File: config.mk
export PLATFORM = ihp-sg13g2
export DESIGN_NAME = modred48_seq
export DESIGN_NICKNAME = d
export VERILOG_FILES = /design/src/rtl/modred_pkg.sv /design/src/rtl/modred_step.sv /design/src/rtl/modred48_seq.sv
export SDC_FILE = /design/constraint.sdc
export NUM_CORES = 1
export LEC_CHECK = 0
export BUFFER_PORTS_ARGS = -buffer_cell sg13g2_buf_2
export CAP_MARGIN = 20
export CORE_MARGIN = 30
export CORE_UTILIZATION = 60
export CTS_BUF_LIST = sg13g2_buf_2
export DETAILED_ROUTE_END_ITERATION = 8
export GPL_TIMING_DRIVEN = 0
export HOLD_SLACK_MARGIN = 0.03
export PLACE_DENSITY = 0.84
export SETUP_SLACK_MARGIN = 0.02
export SLEW_MARGIN = 20
export SYNTH_ARGS = -nofsm -noshare
export SYNTH_HDL_FRONTEND = slang
export SYNTH_SLANG_ARGS = --single-unit
File: constraint.sdc
create_clock -name clk -period 2.3 [get_ports clk]
set_input_delay 0.575 -clock clk [delete_from_list [all_inputs] [get_ports clk]]
set_output_delay 0.575 -clock clk [all_outputs]
set_load 0.01 [all_outputs]
File: src/rtl/modred_pkg.sv
// modred_pkg: shared state encoding, default widths and counter sizing for the modular reducer
package modred_pkg;
  typedef enum logic [1:0] {IDLE, RUN, DONE} state_t;
  localparam int DEF_PW = 48;
  localparam int DEF_MW = 24;
  function automatic int cnt_w(input int w);
    return $clog2(w);
  endfunction
  localparam int CNT_W = cnt_w(DEF_PW);
endpackage

File: src/rtl/modred_step.sv
// modred_step: one restoring shift/compare/subtract step of binary long division
module modred_step #(
  parameter int MW = 24
) (
  input  logic [MW:0]   r,
  input  logic          b,
  input  logic [MW-1:0] m,
  output logic [MW:0]   r_nx,
  output logic          q_bit
);
  logic [MW+1:0] t;
  logic          ge;
  assign t     = {r, b};
  assign ge    = t >= {2'b00, m};
  assign q_bit = ge;
  assign r_nx  = ge ? (MW+1)'(t - {2'b00, m}) : t[MW:0];
endmodule

File: src/rtl/modred48_seq.sv
// modred48_seq: bit-serial P mod M reducer with valid/ready on both sides; MODRED_QUOTIENT_EN adds the Q quotient port
module modred48_seq
  import modred_pkg::*;
#(
  parameter int PW = DEF_PW,
  parameter int MW = DEF_MW
) (
  input  logic          clk,
  input  logic          rst,
  input  logic          in_valid,
  output logic          in_ready,
  input  logic [PW-1:0] P,
  input  logic [MW-1:0] M,
  output logic          out_valid,
  input  logic          out_ready,
  output logic [MW-1:0] R,
  output logic          err
`ifdef MODRED_QUOTIENT_EN
  ,
  output logic [PW-1:0] Q
`endif
);
  localparam int CW = cnt_w(PW);
  state_t        state, state_nx;
  logic [PW-1:0] p_sh;
  logic [MW-1:0] m_r;
  logic [MW:0]   r, r_nx;
  logic [CW-1:0] cnt;
  logic          err_r;
  logic          accept;
`ifdef MODRED_QUOTIENT_EN
  logic [PW-1:0] q_sh;
  logic          q_bit;
`else
  logic          unused_q_bit;
`endif
  modred_step #(.MW(MW)) u_step (
    .r    (r),
    .b    (p_sh[PW-1]),
    .m    (m_r),
    .r_nx (r_nx),
`ifdef MODRED_QUOTIENT_EN
    .q_bit(q_bit)
`else
    .q_bit(unused_q_bit)
`endif
  );
  // handshakes and next state; a result can be consumed and a new pair accepted in one cycle
  always_comb begin
    in_ready  = state == IDLE || (state == DONE && out_ready);
    out_valid = state == DONE;
    accept    = in_valid && in_ready;
    state_nx  = accept ? (M == '0 ? DONE : RUN)
              : (state == RUN && cnt == '0) ? DONE
              : (state == DONE && out_ready) ? IDLE : state;
  end
  // state register plus operand latch on accept and one division step per RUN cycle
  always_ff @(posedge clk) begin
    if (rst) begin
      state <= IDLE;
      p_sh  <= '0;
      m_r   <= '0;
      r     <= '0;
      cnt   <= '0;
      err_r <= 1'b0;
`ifdef MODRED_QUOTIENT_EN
      q_sh  <= '0;
`endif
    end else begin
      state <= state_nx;
      if (accept) begin
        p_sh  <= P;
        m_r   <= M;
        r     <= '0;
        cnt   <= CW'(PW - 1);
        err_r <= M == '0;
`ifdef MODRED_QUOTIENT_EN
        q_sh  <= '0;
`endif
      end else if (state == RUN) begin
        r    <= r_nx;
        p_sh <= {p_sh[PW-2:0], 1'b0};
        cnt  <= cnt - 1'b1;
`ifdef MODRED_QUOTIENT_EN
        q_sh <= {q_sh[PW-2:0], q_bit};
`endif
      end
    end
  end
  assign R   = r[MW-1:0];
  assign err = err_r;
`ifdef MODRED_QUOTIENT_EN
  assign Q = q_sh;
`endif
endmodule

### Yosys cells after proc, flatten, opt, wreduce, memory -nomap -nowiden

Index checks and enable logic that the tools add are counted.
Widths: inputs -> output; s select.

| storage, ports and cells | value |
|---|---|
| memories | 0 |
| RAM bits | 0 |
| input bits | 76 |
| latch bits | 0 |
| flip-flop bits (word level) | 106 |
| output and inout bits | 27 |
| word-level logic and storage cells | 31 |
| ROM bits | 0 |

| cells by class | value |
|---|---|
| equal/unequal tests | 2 |
| mux-type cells | 9 |
| $mul | 0 |
| order comparisons | 1 |
| add/subtract/negate cells | 2 |
| reductions and logical operators | 10 |
| divide/modulo/power cells | 0 |
| bitwise gates (word level) | 0 |
| shift operators | 0 |

Operator list:

| kind | number |
|---|---|
| $mux 48 | 2 |
| $ge 26x24->1 | 1 |
| $mux 25 | 1 |
| $sub 25x24->25 | 1 |
| $logic_not 24->1 | 1 |
| $mux 6 | 2 |
| $mux 2 | 4 |
| $logic_not 6->1 | 1 |
| $sub 6x1->6 const B | 1 |
| $logic_and 1x1->1 | 3 |
| $reduce_bool 3->1 | 1 |
| $eq 2x1->1 const B | 1 |
| $eq 2x2->1 const B | 1 |
| $logic_not 2->1 | 1 |
| $reduce_bool 2->1 | 1 |
| $reduce_or 2->1 | 1 |
| $logic_or 1x1->1 | 1 |

### Logic depth before layout (Yosys ltp)

Gate-level depths: netlist (run 1).

| depth | value |
|---|---|
| depth after elaboration | 5 |
| depth in mapped cells | 15 |
| depth with buffers taken out | 10 |

### Hierarchy

From an unflattened synthesis (run 1), not the netlist that was laid out.

| unflattened totals | value |
|---|---|
| cell total of the unflattened synthesis | 891 |
| area, all modules | 12611.6 µm² |

Modules (own cells, without submodules):

| module | sequential area each (µm²) | cells an instance | area an instance (µm²) | times used |
|---|---|---|---|---|
| modred48_seq | 5192.8 | 568 | 9382.1 | 1 |
| modred_step | 0.0 | 323 | 3229.5 | 1 |

### Worst setup path after synthesis (run 1)

Ideal clock, no wire load.

| path | value |
|---|---|
| kind | register -> register |
| from | reg m_r[0] |
| to | reg r[17] |
| buffers on the path | 4 |
| cell stages (with the launch flop) | 15 |
| period minus slack after synthesis | 1814 ps |
| path slack | 486 ps |
| data arrival time | 1687 ps |
| library setup time | 127 ps |
| required time | 2173 ps |
| cells stage by stage | dfrbpq_1 > nor2b_2 > a21oi_2 > o21ai_1 > o21ai_1 > buf_4 > a221oi_1 > buf_2 > a221oi_1 > o21ai_1 > nand3_1 > buf_8 > buf_16 > and4_1 > nor3_2 |

| on the way | value |
|---|---|
| cells in the longest elaborated chain, start to end | 2 |
| elaborated cells on any way between the ends | 3 |
| those cells by class | add/sub: 1; order compare: 1; mux: 1 |

Ends and longest elaborated chain:

| what | line | source |
|---|---|---|
| start, declared | modred48_seq.sv:26 | `logic [MW-1:0] m_r;` |
| start signal, assigned | modred48_seq.sv:62 | `m_r <= '0;` |
| start signal, assigned | modred48_seq.sv:73 | `m_r <= M;` |
| $sub 25x24->25 or $ge 26x24->1 (tied branches) | modred_step.sv:16, modred_step.sv:14 |  |
| $mux 25 * | modred_step.sv:16 | `assign r_nx = ge ? (MW+1)'(t - {2'b00, m}) : t[MW:0];` |
| end signal, assigned | modred48_seq.sv:81 | `r <= r_nx;` |
| end, declared | modred48_seq.sv:27 | `logic [MW:0] r, r_nx;` |

Mark *: on every way between the ends. The rest lies on a longest branch, timed or not.
A chain may end at the register's enable or synchronous reset.

### Worst setup path in the final report (run 1)

| path | value |
|---|---|
| from | reg m_r[12] |
| to | reg r[8] |

| on the way | value |
|---|---|
| cells in the longest elaborated chain, start to end | 2 |

Ends and longest elaborated chain:

| what | line | source |
|---|---|---|
| $ge 26x24->1 | modred_step.sv:14 | `assign ge = t >= {2'b00, m};` |
| $mux 25 | modred_step.sv:16 |  |

No other way between the ends.

==> impl_metrics.csv, run 1 <==
group,metric,value,unit
floorplanning,num_tap_cells,0,
setup_path,r2r_end,"r[8]",
global_routing,grt_pass1_wl,44960,um
drt,drtIter0Drc,438,
drt,drt-total-wl,29580,um
run_status,violations,"max-fanout violations",
setup_path,worst_setup_path_start_kind,"flip-flop",
setup_path,worstPathRequired,2520,ps
layout,final_util,73.04,%
layout,drive_above_1_share,13.52,%
floorplanning,dieArea,42750,um^2
setup_path,cp_max_fo,8,
synth,synthFlopType,"dfrbpq_1",
global_routing,grt-ovfl-total,0,
timing,slew_viol_final,0,
synth,synthesis.area,12920,um^2
floorplanning,rows,38,
floorplanning,die_w,206.8,um
synth,ys_warn_count,1,
clock_network,cts.path.max_buffers,2,
place,hpwl,24150,um
synth,synth-seq-area-share,40.19,%
flow_run,cap_violations,0,
timing,worst_pin_slew,406.3,ps
setup_path,startpoint,"m_r[12]",
timing,hold_viol,0,
timing,whs,321.4,ps
clock_network,hold_buffers,0,
synth,synth.distinct_cells,37,
clock_network,cts-root-buf,"buf_2",
drt,drtAntennaViolNets,0,
place,placed_area,15020,um^2
clock_network,path_clk_slew,90,ps
clock_network,cts_tree,"done",
layout,area_delta_synth_final,18.86,%
clock_network,clk_latency,360,ps
timing,setup_violations,0,
timing,fin_skew,20.84,ps
drt,drcViolationCount,0,
global_routing,first_global_vias,6901,
layout,multi_input_area,6615,um^2
run_status,status,"finished with violations",
timing,fmax,455.8,MHz
layout,antenna-diode-count,0,
floorplanning,io_pins,103,
drt,vias,7213,
synth,synth_seq_cells,106,
clock_network,cts_max_level,4,
synth,netlist_instances,961,
layout,seq_area,5193,um^2
layout,design_area,15360,um^2
setup_path,rrSetupSlack,110,ps
power_and_ir_drop,power_density,299.4,nW/um^2
clock_network,cts_buffers,17,
drt,via_per_inst,5.738,
setup_path,endpoint,"r[8]",
global_routing,antenna_found_initial,0,
layout,finalNetCount,1329,
power_and_ir_drop,ir_drop,5.828,mV
setup_path,worstSetupPathType,"reg2reg",
global_routing,grt_max_degree,17,
setup_path,endpoint_kind,"flip-flop",
synth,syn_area_per_cell,13.45,um^2
setup_path,r2r_cells,16,
power_and_ir_drop,p_leak,0.4263,uW
timing,timing.final.crit_share,95.38,%
floorplanning,start_util,61.45,%
clock_network,cts.sinks,106,
floorplanning,core,21030,um^2
floorplanning,die_y,206.8,um
place,gp_congestion,0.5366,
timing,period_minus_slack,2194,ps
timing,slew_headroom,83.80,%
place,port_buffers,101,
setup_path,critical_path_arrival,2410,ps
global_routing,groute.usage.overall,9.137,%
setup_path,rr_startpoint,"m_r[12]",
drt,wl_per_cell,23.53,um
hold_path,hold_class,"reg2reg",
layout,fillerInstances,1027,
drt,firstDrtPassIters,7,
timing,drv_fanout,1,
timing repair:
action,in CTS,in global routing
setup buffers,6,4
pin swaps,6,11
resized for setup,8,11
setup endpoints to repair,20,21
cell families after synthesis:
kind of cell	synth area share, %
AND/OR/NAND/NOR	29.15
AO/OA/AOI/OAI	17.93
buffers and inverters	8.762
flip-flops	40.19
XOR/XNOR	3.482
multiplexers	0.4353
other	0.05616
flip-flops by register name, indices dropped and copies added, names as in the netlist:
name   flops
cnt        6
err        1
m_r       24
state      2
p_sh      48
r         25
metrics by stage:
stage	std cells	TNS (ps)	power [uW]	setup slack (ps)
global route	1257	-151.4	4799	-28.53
finish	1257	0	4599	106.3
CTS	1254	0	4545	23.14
detailed placement	1225	-1788	4015	-153.1
global placement	1167	0	3921	213.9
floorplan	1066	0	3633	486.0
layout by cell type, fill, tap and decap left out, drive strengths merged:
| cell | synthesis | final |
|---|---|---|
| nor3 | 32 | 32 |
| nand3 | 62 | 62 |
| a21oi | 164 | 164 |
| nand2b | 34 | 34 |
| a22oi | 2 | 2 |
| or3 | 2 | 2 |
| nor4 | 15 | 15 |
| nor2 | 78 | 78 |
| inv | 23 | 29 |
| tiehi | 1 | 106 |
| and4 | 5 | 5 |
| and3 | 2 | 2 |
| nand2 | 169 | 169 |
| nand3b | 1 | 1 |
| or4 | 3 | 3 |
| nand4 | 4 | 4 |
| o21ai | 35 | 35 |
| xor2 | 12 | 12 |
| mux4 | 1 | 1 |
| buf | 115 | 300 |
| xnor2 | 19 | 19 |
| a221oi | 16 | 16 |
| nor2b | 31 | 31 |
| dfrbpq | 106 | 106 |
| a21o | 19 | 19 |
| or2 | 5 | 5 |
| and2 | 4 | 4 |
| mux2 | 1 | 1 |
worst min path at each step:
| stage | start | to | slack [ps] | depth (start not counted) |
|---|---|---|---|---|
| after floorplan | p_sh[46] | p_sh[46] | 280 | 2 |
| after global placement | p_sh[46] | p_sh[46] | 290 | 2 |
| after detailed placement | r[24] | r[24] | 300 | 2 |
| after CTS | p_sh[46] | p_sh[46] | 320 | 2 |
| after global routing | P[37] | p_sh[37] | 330 | 3 |
| final | p_sh[46] | p_sh[46] | 320 | 2 |
where the power goes:
part | internal [uW] | switching (uW)
clock network | 153 | 392
registers | 2630 | 51.5
logic | 594 | 774
total | 3380 | 1220
cell usage after synthesis (3+ instances only):
library cell | number | share of area, %
xnor2_1 | 19 | 2.1
nor3_1 | 27 | 1.9
nor4_1 | 14 | 1.2
and4_1 | 5 | 0.56
buf_4 | 5 | 0.56
xor2_1 | 12 | 1.3
nand2_1 | 169 | 9.5
nand4_1 | 4 | 0.34
buf_2 | 18 | 1.3
nand2b_1 | 33 | 2.3
inv_1 | 23 | 0.97
buf_8 | 4 | 0.73
buf_1 | 87 | 4.9
nand3_1 | 62 | 4.4
o21ai_1 | 35 | 2.5
or4_1 | 3 | 0.34
a21oi_1 | 161 | 11
nor2b_1 | 28 | 2.0
and2_1 | 4 | 0.28
a21oi_2 | 3 | 0.34
dfrbpq_1 | 106 | 40
nor2_1 | 78 | 4.4
a221oi_1 | 16 | 1.8
a21o_1 | 19 | 1.9
or2_1 | 5 | 0.35
nor2b_2 | 3 | 0.29
nor3_2 | 5 | 0.63
worst max-delay path: stages, from the launching register on:
cell and delay (ps):
dfrbpq_1 190, buf_2 100, xor2_1 130, nor3_1 190, nand3_1 160, buf_1 110, a21oi_2 80, a221oi_1 90
buf_2 110, a221oi_1 200, o21ai_1 120, nand3_1 100, buf_8 100, buf_8 70, buf_4 120, a21oi_1 90
nor3_2 110
area by class of cell:
class                      count  share of cell area [%]
clock buffer                  17                   1.004
timing repair buffer         169                   9.533
tie                          106                   5.009
clock inverter                 6                  0.2126
sequential                   106                   33.81
inverter                      23                  0.8151
buffer                       114                   6.545
multi-input combinational    716                   43.07
metal layers:
layer   GRT usage [%]  vias up  wire [um]
Metal1              -     3787          -
Metal2          23.02     3123      15150
Metal3          14.14      291      12400
Metal4         0.3824       12       1861
Metal5              0        -        171
(Power assumes the default switching activity.)
==> run 2, diff against run 1 <==
Settings changed: CORE_ASPECT_RATIO from default to 0.9, PLACE_DENSITY 0.84 to 0.82.
==> run 2 against run 1 <==
  * The run still ends with max-fanout violations unresolved
  * Die area is essentially flat
  * Highest routed layer unchanged
  * Worst hold slack lost 5.5 ps
  * Sequential share of layout area shrank 0.076 points
  * Largest cell class unchanged
  * Fmax grew 2.4%
==> impl_metrics.csv, run 2 (synthesis gave the netlist of run 1 again) <==
group,metric,value,unit
drt,metal2Wirelength,15250,um
floorplanning,die_y,199.2,um
drt,metal4WireLength,1808,um
timing,whs,315.8,ps
layout,area_delta_synth_final,19.17,%
power_and_ir_drop,internal_power,3382,uW
drt,drt-total-wl,30400,um
clock_network,cts_max_level,4,
layout,layout_commonest_cell,"nand2_1",
timing,setup_violations,0,
hold_path,hold_class,"reg2reg",
floorplanning,rows,36,
timing,slew_viol_final,0,
run_status,status,"finished with violations",
global_routing,grt-ovfl-total,0,
floorplanning,start_util,61.63,%
power_and_ir_drop,switching_share,26.64,%
floorplanning,core,20970,um^2
drt,drtAntennaViolNets,0,
layout,drive_above_1_share,14.00,%
layout,final_cell_mix,"168 x nand2_1, 158 x a21oi_1, 147 x buf_1, 135 x buf_2, 106 x tiehi",
setup_path,worst_setup_path_start_kind,"flip-flop",
drt,wl_metal3,13300,um
power_and_ir_drop,power_frac_comb,30.0,%
drt,drtIter0Drc,490,
hold_path,whs_path_depth,2,
global_routing,grt_pass1_wl,46560,um
floorplanning,die_w,214.7,um
clock_network,cts_tree,"done",
timing,drv_fanout,1,
global_routing,antenna_found_initial,0,
layout,multi_input_area,6639,um^2
timing,worst_pin_slew,382.3,ps
run_status,violations,"max-fanout violations",
layout,seq_area,5195,um^2
layout,antenna-diode-count,0,
layout,final_util,73.44,%
power_and_ir_drop,p_leak,0.4156,uW
power_and_ir_drop,p_sw,1229,uW
power_and_ir_drop,ir_drop,9.544,mV
power_and_ir_drop,power_density,299.5,nW/um^2
power_and_ir_drop,pwr-share-clk,11.8,%
place,placed_area,15020,um^2
layout,fillerInstances,1049,
layout,largest_reg_flops,48,
drt,vias,7288,
timing,slew_headroom,84.75,%
setup_path,worstPathRequired,2550,ps
layout,regMostFlops,"p_sh",
drt,firstDrtPassIters,4,
power_and_ir_drop,p_total,4612,uW
drt,wl_per_cell,24.18,um
floorplanning,num_tap_cells,0,
place,gp_congestion,0.5369,
drt,routed.top_layer,"Metal5",
setup_path,endpoint_kind,"flip-flop",
timing,rsz0062_at_grt,"false",
timing,fmax,466.7,MHz
setup_path,cp_max_fo,8,
timing,fin_skew,22.55,ps
setup_path,r2r_cells,15,
layout,top_regs,"p_sh (48), r (25), m_r (24)",
setup_path,rrSetupSlack,160,ps
flow_run,cap_violations,0,
global_routing,groute.usage.overall,9.470,%
drt,via_per_inst,5.798,
layout,design_area,15400,um^2
global_routing,grt_max_degree,17,
setup_path,critical_path_arrival,2400,ps
place,port_buffers,101,
clock_network,cts.sinks,106,
timing,period_minus_slack,2143,ps
timing,timing.final.crit_share,93.17,%
clock_network,cts.path.max_buffers,2,
power_and_ir_drop,seq_power_share,58.3,%
global_routing,first_global_vias,7077,
place,hpwl,24800,um
clock_network,cts-root-buf,"buf_2",
floorplanning,io_pins,103,
drt,drcViolationCount,0,
clock_network,cts_buffers,17,
floorplanning,dieArea,42770,um^2
clock_network,clk_latency,370,ps
layout,finalNetCount,1329,
clock_network,path_clk_slew,100,ps
timing,hold_viol,0,
setup_path,worstSetupPathType,"reg2reg",
[run 2: cell count changes in the layout (fill, tap and decap cells not counted), moves of 2 or more]
| cell | delta |
|---|---|
| nand2b_2 | +2 |
| nor2b_2 | +2 |
| nor2b_1 | -2 |
| nand2b_1 | -2 |
[run 2: final cells by class]
cell class	count	area share (%)
buffer	114	6.563
clock buffer	17	1.002
clock inverter	6	0.2121
inverter	23	0.8130
multi-input combinational	716	43.11
sequential	106	33.73
tie	106	4.996
timing repair buffer	169	9.568
[run 2: metrics by stage]
stage / setup TNS (ps) / instances / setup slack [ps]
global route: 0 / 1257 / 23.29
finish: 0 / 1257 / 157.2
detailed placement: -2239 / 1225 / -154.1
CTS: 0 / 1251 / 44.01
global placement: 0 / 1167 / 205.6
floorplan: 0 / 1066 / 486.0
[run 2: repair_timing]
item | in CTS | in global routing
setup buffers | 3 | 7
hold endpoints to repair | 0 | 0
endpoints found under the setup margin | 23 | 23
hold buffers | 0 | 0
pin swaps | 4 | 18
resized for setup | 9 | 18
[run 2: per-layer routing]
metal	global-route usage, %	vias up
Metal1	-	3789
Metal2	22.99	3194
Metal3	15.21	302
Metal4	0.5231	3
Metal5	0	-
[run 2: critical path, cell delays in order (launching register included)]
cell      delay (ps)
dfrbpq_1         190
buf_2            110
xor2_1           140
nor3_1           180
nand3_1          170
o21ai_1          140
a221oi_1          70
buf_2            100
a221oi_1         190
o21ai_1          120
nand3_1          100
buf_8            110
buf_8             80
buf_4            110
a21o_1           120
nand3_1          110
[run 2: path summary, 6_finish.rpt]
check         end     from
min reg2reg   err      err
max          r[5]  m_r[12]
max reg2reg  r[5]  m_r[12]
min           err      err
[run 2: power by group through the flow]
stage	clock network (uW)	registers (uW)	logic, uW
after floorplan	0	2730	905
after global placement	0	2740	1190
after detailed placement	0	2740	1280
after CTS	554	2680	1300
after global routing	616	2690	1500
final	543	2690	1380
==> run 3, diff against run 2 <==
--- a/config.mk
+++ b/config.mk
@@ -8,12 +8,12 @@
 export BUFFER_PORTS_ARGS = -buffer_cell sg13g2_buf_2
 export CAP_MARGIN = 20
-export CORE_ASPECT_RATIO = 0.9
+export CORE_ASPECT_RATIO = 0.8
 export CORE_MARGIN = 30
-export CORE_UTILIZATION = 60
+export CORE_UTILIZATION = 35
 export CTS_BUF_LIST = sg13g2_buf_2
 export DETAILED_ROUTE_END_ITERATION = 8
 export GPL_TIMING_DRIVEN = 0
 export HOLD_SLACK_MARGIN = 0.03
-export PLACE_DENSITY = 0.82
+export PLACE_DENSITY = 0.51
 export SETUP_SLACK_MARGIN = 0.02
 export SLEW_MARGIN = 20
==> constraint.sdc (replaced) <==
create_clock -name clk -period 2.3 [get_ports clk]
set_input_delay 0.575 -clock clk [delete_from_list [all_inputs] [get_ports clk]]
set_output_delay 0.575 -clock clk [all_outputs]
set_load 0.1 [all_outputs]
==> run 3 against run 2 <==
  * The flow still finishes with violations (max-fanout violations)
  * Cell area increased by 0.86%
  * Clock-buffer cell count unchanged
  * Routed wire length increased by 14%
  * Sequential share of layout area decreased by 0.19 points
  * Sequential power about the same
  * Flip-flop and latch count unchanged
  * Worst setup slack got worse by 1.7 ps
  * Core utilization decreased by 31 points
  * Global-route usage decreased by 2.4 points
  * Clock skew decreased by 1.2 ps
  * Worst hold slack improved by 4.2 ps
  * Critical endpoint is now r[13]
  * Largest cell class unchanged
==> impl_metrics.csv, run 3 (synthesis gave the netlist of run 1 again) <==
group,metric,value,unit
global_routing,grt-ovfl-total,0,
place,placed_area,15020,um^2
floorplanning,start_util,35.41,%
clock_network,cts-root-buf,"buf_2",
layout,drive_above_1_share,14.24,%
floorplanning,io_pins,103,
global_routing,grt_max_degree,17,
layout,seq_area,5209,um^2
hold_path,min_from,"p_sh[46]",
clock_network,cts.path.max_buffers,2,
run_status,violations,"max-fanout violations",
drt,wl_per_cell,27.36,um
clock_network,clk_latency,380,ps
layout,antenna-diode-count,0,
drt,drtAntennaViolNets,0,
clock_network,cts_tree,"done",
layout,regMostFlops,"p_sh",
timing,whs,320.0,ps
timing,timing.final.crit_share,93.24,%
setup_path,crit_chain,"buf_2, nand2b_1, a221oi_1, or4_1, a21oi_2, a221oi_1, buf_2, a221oi_1, o21ai_1, buf_1, and3_1, buf_2, o21ai_1, a221oi_1",
setup_path,worstSetupPathType,"reg2reg",
global_routing,groute.usage.overall,7.045,%
timing,hold_viol,0,
floorplanning,rows,45,
clock_network,cts_max_level,4,
hold_path,holdPathEnd,"p_sh[46]",
timing,slew_viol_final,0,
clock_network,hold_buffers,0,
layout,design_area,15530,um^2
global_routing,first_global_vias,7283,
timing,fin_skew,21.31,ps
floorplanning,num_tap_cells,0,
power_and_ir_drop,ir_drop,8.527,mV
place,hpwl,27790,um
timing,worst_pin_slew,369.3,ps
drt,via_per_inst,5.690,
layout,multi_input_area,6632,um^2
floorplanning,dieArea,63720,um^2
setup_path,critical-path-top-delay-family,"compound AO/OA/AOI/OAI gates",
layout,top_regs,"p_sh (48), r (25), m_r (24)",
setup_path,cpMaxStageDelayCell,"dfrbpq_2",
timing,fmax,466.3,MHz
timing,period_minus_slack,2144,ps
setup_path,worst_path_largest_cell_delay,210,ps
drt,vias,7192,
setup_path,r2r_end,"r[13]",
setup_path,cp_max_fo,7,
run_status,status,"finished with violations",
global_routing,antenna_found_initial,0,
place,port_buffers,101,
drt,drtIter0Drc,372,
timing,rsz0062_at_grt,"true",
drt,firstDrtPassIters,4,
power_and_ir_drop,p_leak,1.354,uW
setup_path,worstPathRequired,2530,ps
hold_path,whs_path_depth,2,
hold_path,hold_class,"reg2reg",
clock_network,path_clk_slew,100,ps
floorplanning,core,36500,um^2
timing,drv_fanout,1,
setup_path,rrSetupSlack,160,ps
timing,slew_headroom,85.27,%
setup_path,r2r_cells,14,
layout,finalNetCount,1336,
setup_path,critical_path_arrival,2370,ps
global_routing,grt_pass1_wl,51280,um
floorplanning,die_w,274.8,um
setup_path,endpoint_kind,"flip-flop",
clock_network,cts_buffers,17,
layout,layout_commonest_cell,"nand2_1",
drt,drt-total-wl,34590,um
clock_network,cts.sinks,106,
place,gp_congestion,0.4991,
setup_path,worst_setup_path_start_kind,"flip-flop",
power_and_ir_drop,power_density,311.4,nW/um^2
floorplanning,die_y,231.9,um
layout,largest_reg_flops,48,
layout,final_util,42.56,%
layout,fillerInstances,2400,
flow_run,cap_violations,0,
layout,final_cell_mix,"168 x nand2_1, 157 x a21oi_1, 156 x buf_1, 131 x buf_2, 106 x tiehi",
setup_path,cp_common_cell,"a221oi_1",
setup_path,rr_startpoint,"r[4]",
layout,area_delta_synth_final,20.19,%
setup_path,path_buf_inv,4,
drt,drcViolationCount,0,
timing,setup_violations,0,
-- run 3: cell count changes in the layout (fill, tap and decap cells not counted), sizes merged --
cell  delta
buf      +7
-- run 3: power by group --
part           internal (uW)  switching (uW)  total [uW]
Combinational            639             920        1560
Clock                    154             434         589
Sequential              2630            56.6        2690
-- run 3: final cells by class --
class	count	share of cell area (%)
Inverter	23	0.8061
Timing Repair Buffer	178	10.26
Clock buffer	17	0.9930
Clock inverter	6	0.2103
Multi-Input combinational cell	716	42.70
Tie cell	106	4.953
Buffer	112	6.542
Sequential cell	106	33.54
-- run 3: stage by stage --
stage               power [uW]  setup TNS, ps  worst slack, ps  cells
floorplan                 3737              0            136.7   1066
global placement          4103              0            140.5   1167
detailed placement        4168          -4431           -272.8   1225
CTS                       4754              0            26.53   1254
global route              5078              0            3.753   1264
finish                    4837              0            155.5   1264
-- run 3: worst max-delay path by stage --
| stage | startpoint | to | depth (start not counted) |
|---|---|---|---|
| after CTS | m_r[7] | r[19] | 16 |
| after global routing | r[2] | r[13] | 16 |
| after floorplan | out_ready | p_sh[20] | 9 |
| after global placement | r[5] | r[6] | 14 |
| after detailed placement | m_r[7] | r[10] | 16 |
| final | r[4] | r[13] | 14 |
-- run 3: what timing repair did --
| item | 4_1_cts | 5_1_grt |
|---|---|---|
| setup endpoints to repair | 23 | 22 |
| hold endpoints to repair | 0 | 0 |
| setup buffers | 7 | 12 |
| resized for setup | 10 | 31 |
| gates cloned | 0 | 0 |
| pin swaps | 9 | 17 |
-- run 3: layer usage --
metal / global-route usage, % / vias to the layer above / wire [um] / share of wire (%)
Metal2: 15.85 / 3290 / 17160 / 50
Metal3: 12.62 / 108 / 16710 / 48
Metal1: - / 3794 / - / -
Metal4: 0 / 0 / 718 / 2.1
Metal5: 0 / - / 0 / 0
-- run 3: tightest hold or removal path: cells and delay by family, from the launching register on --
family,cells,cell delay [ps]
AO/OA/AOI/OAI,1,50
flip-flops,1,200
AND/OR/NAND/NOR,1,40
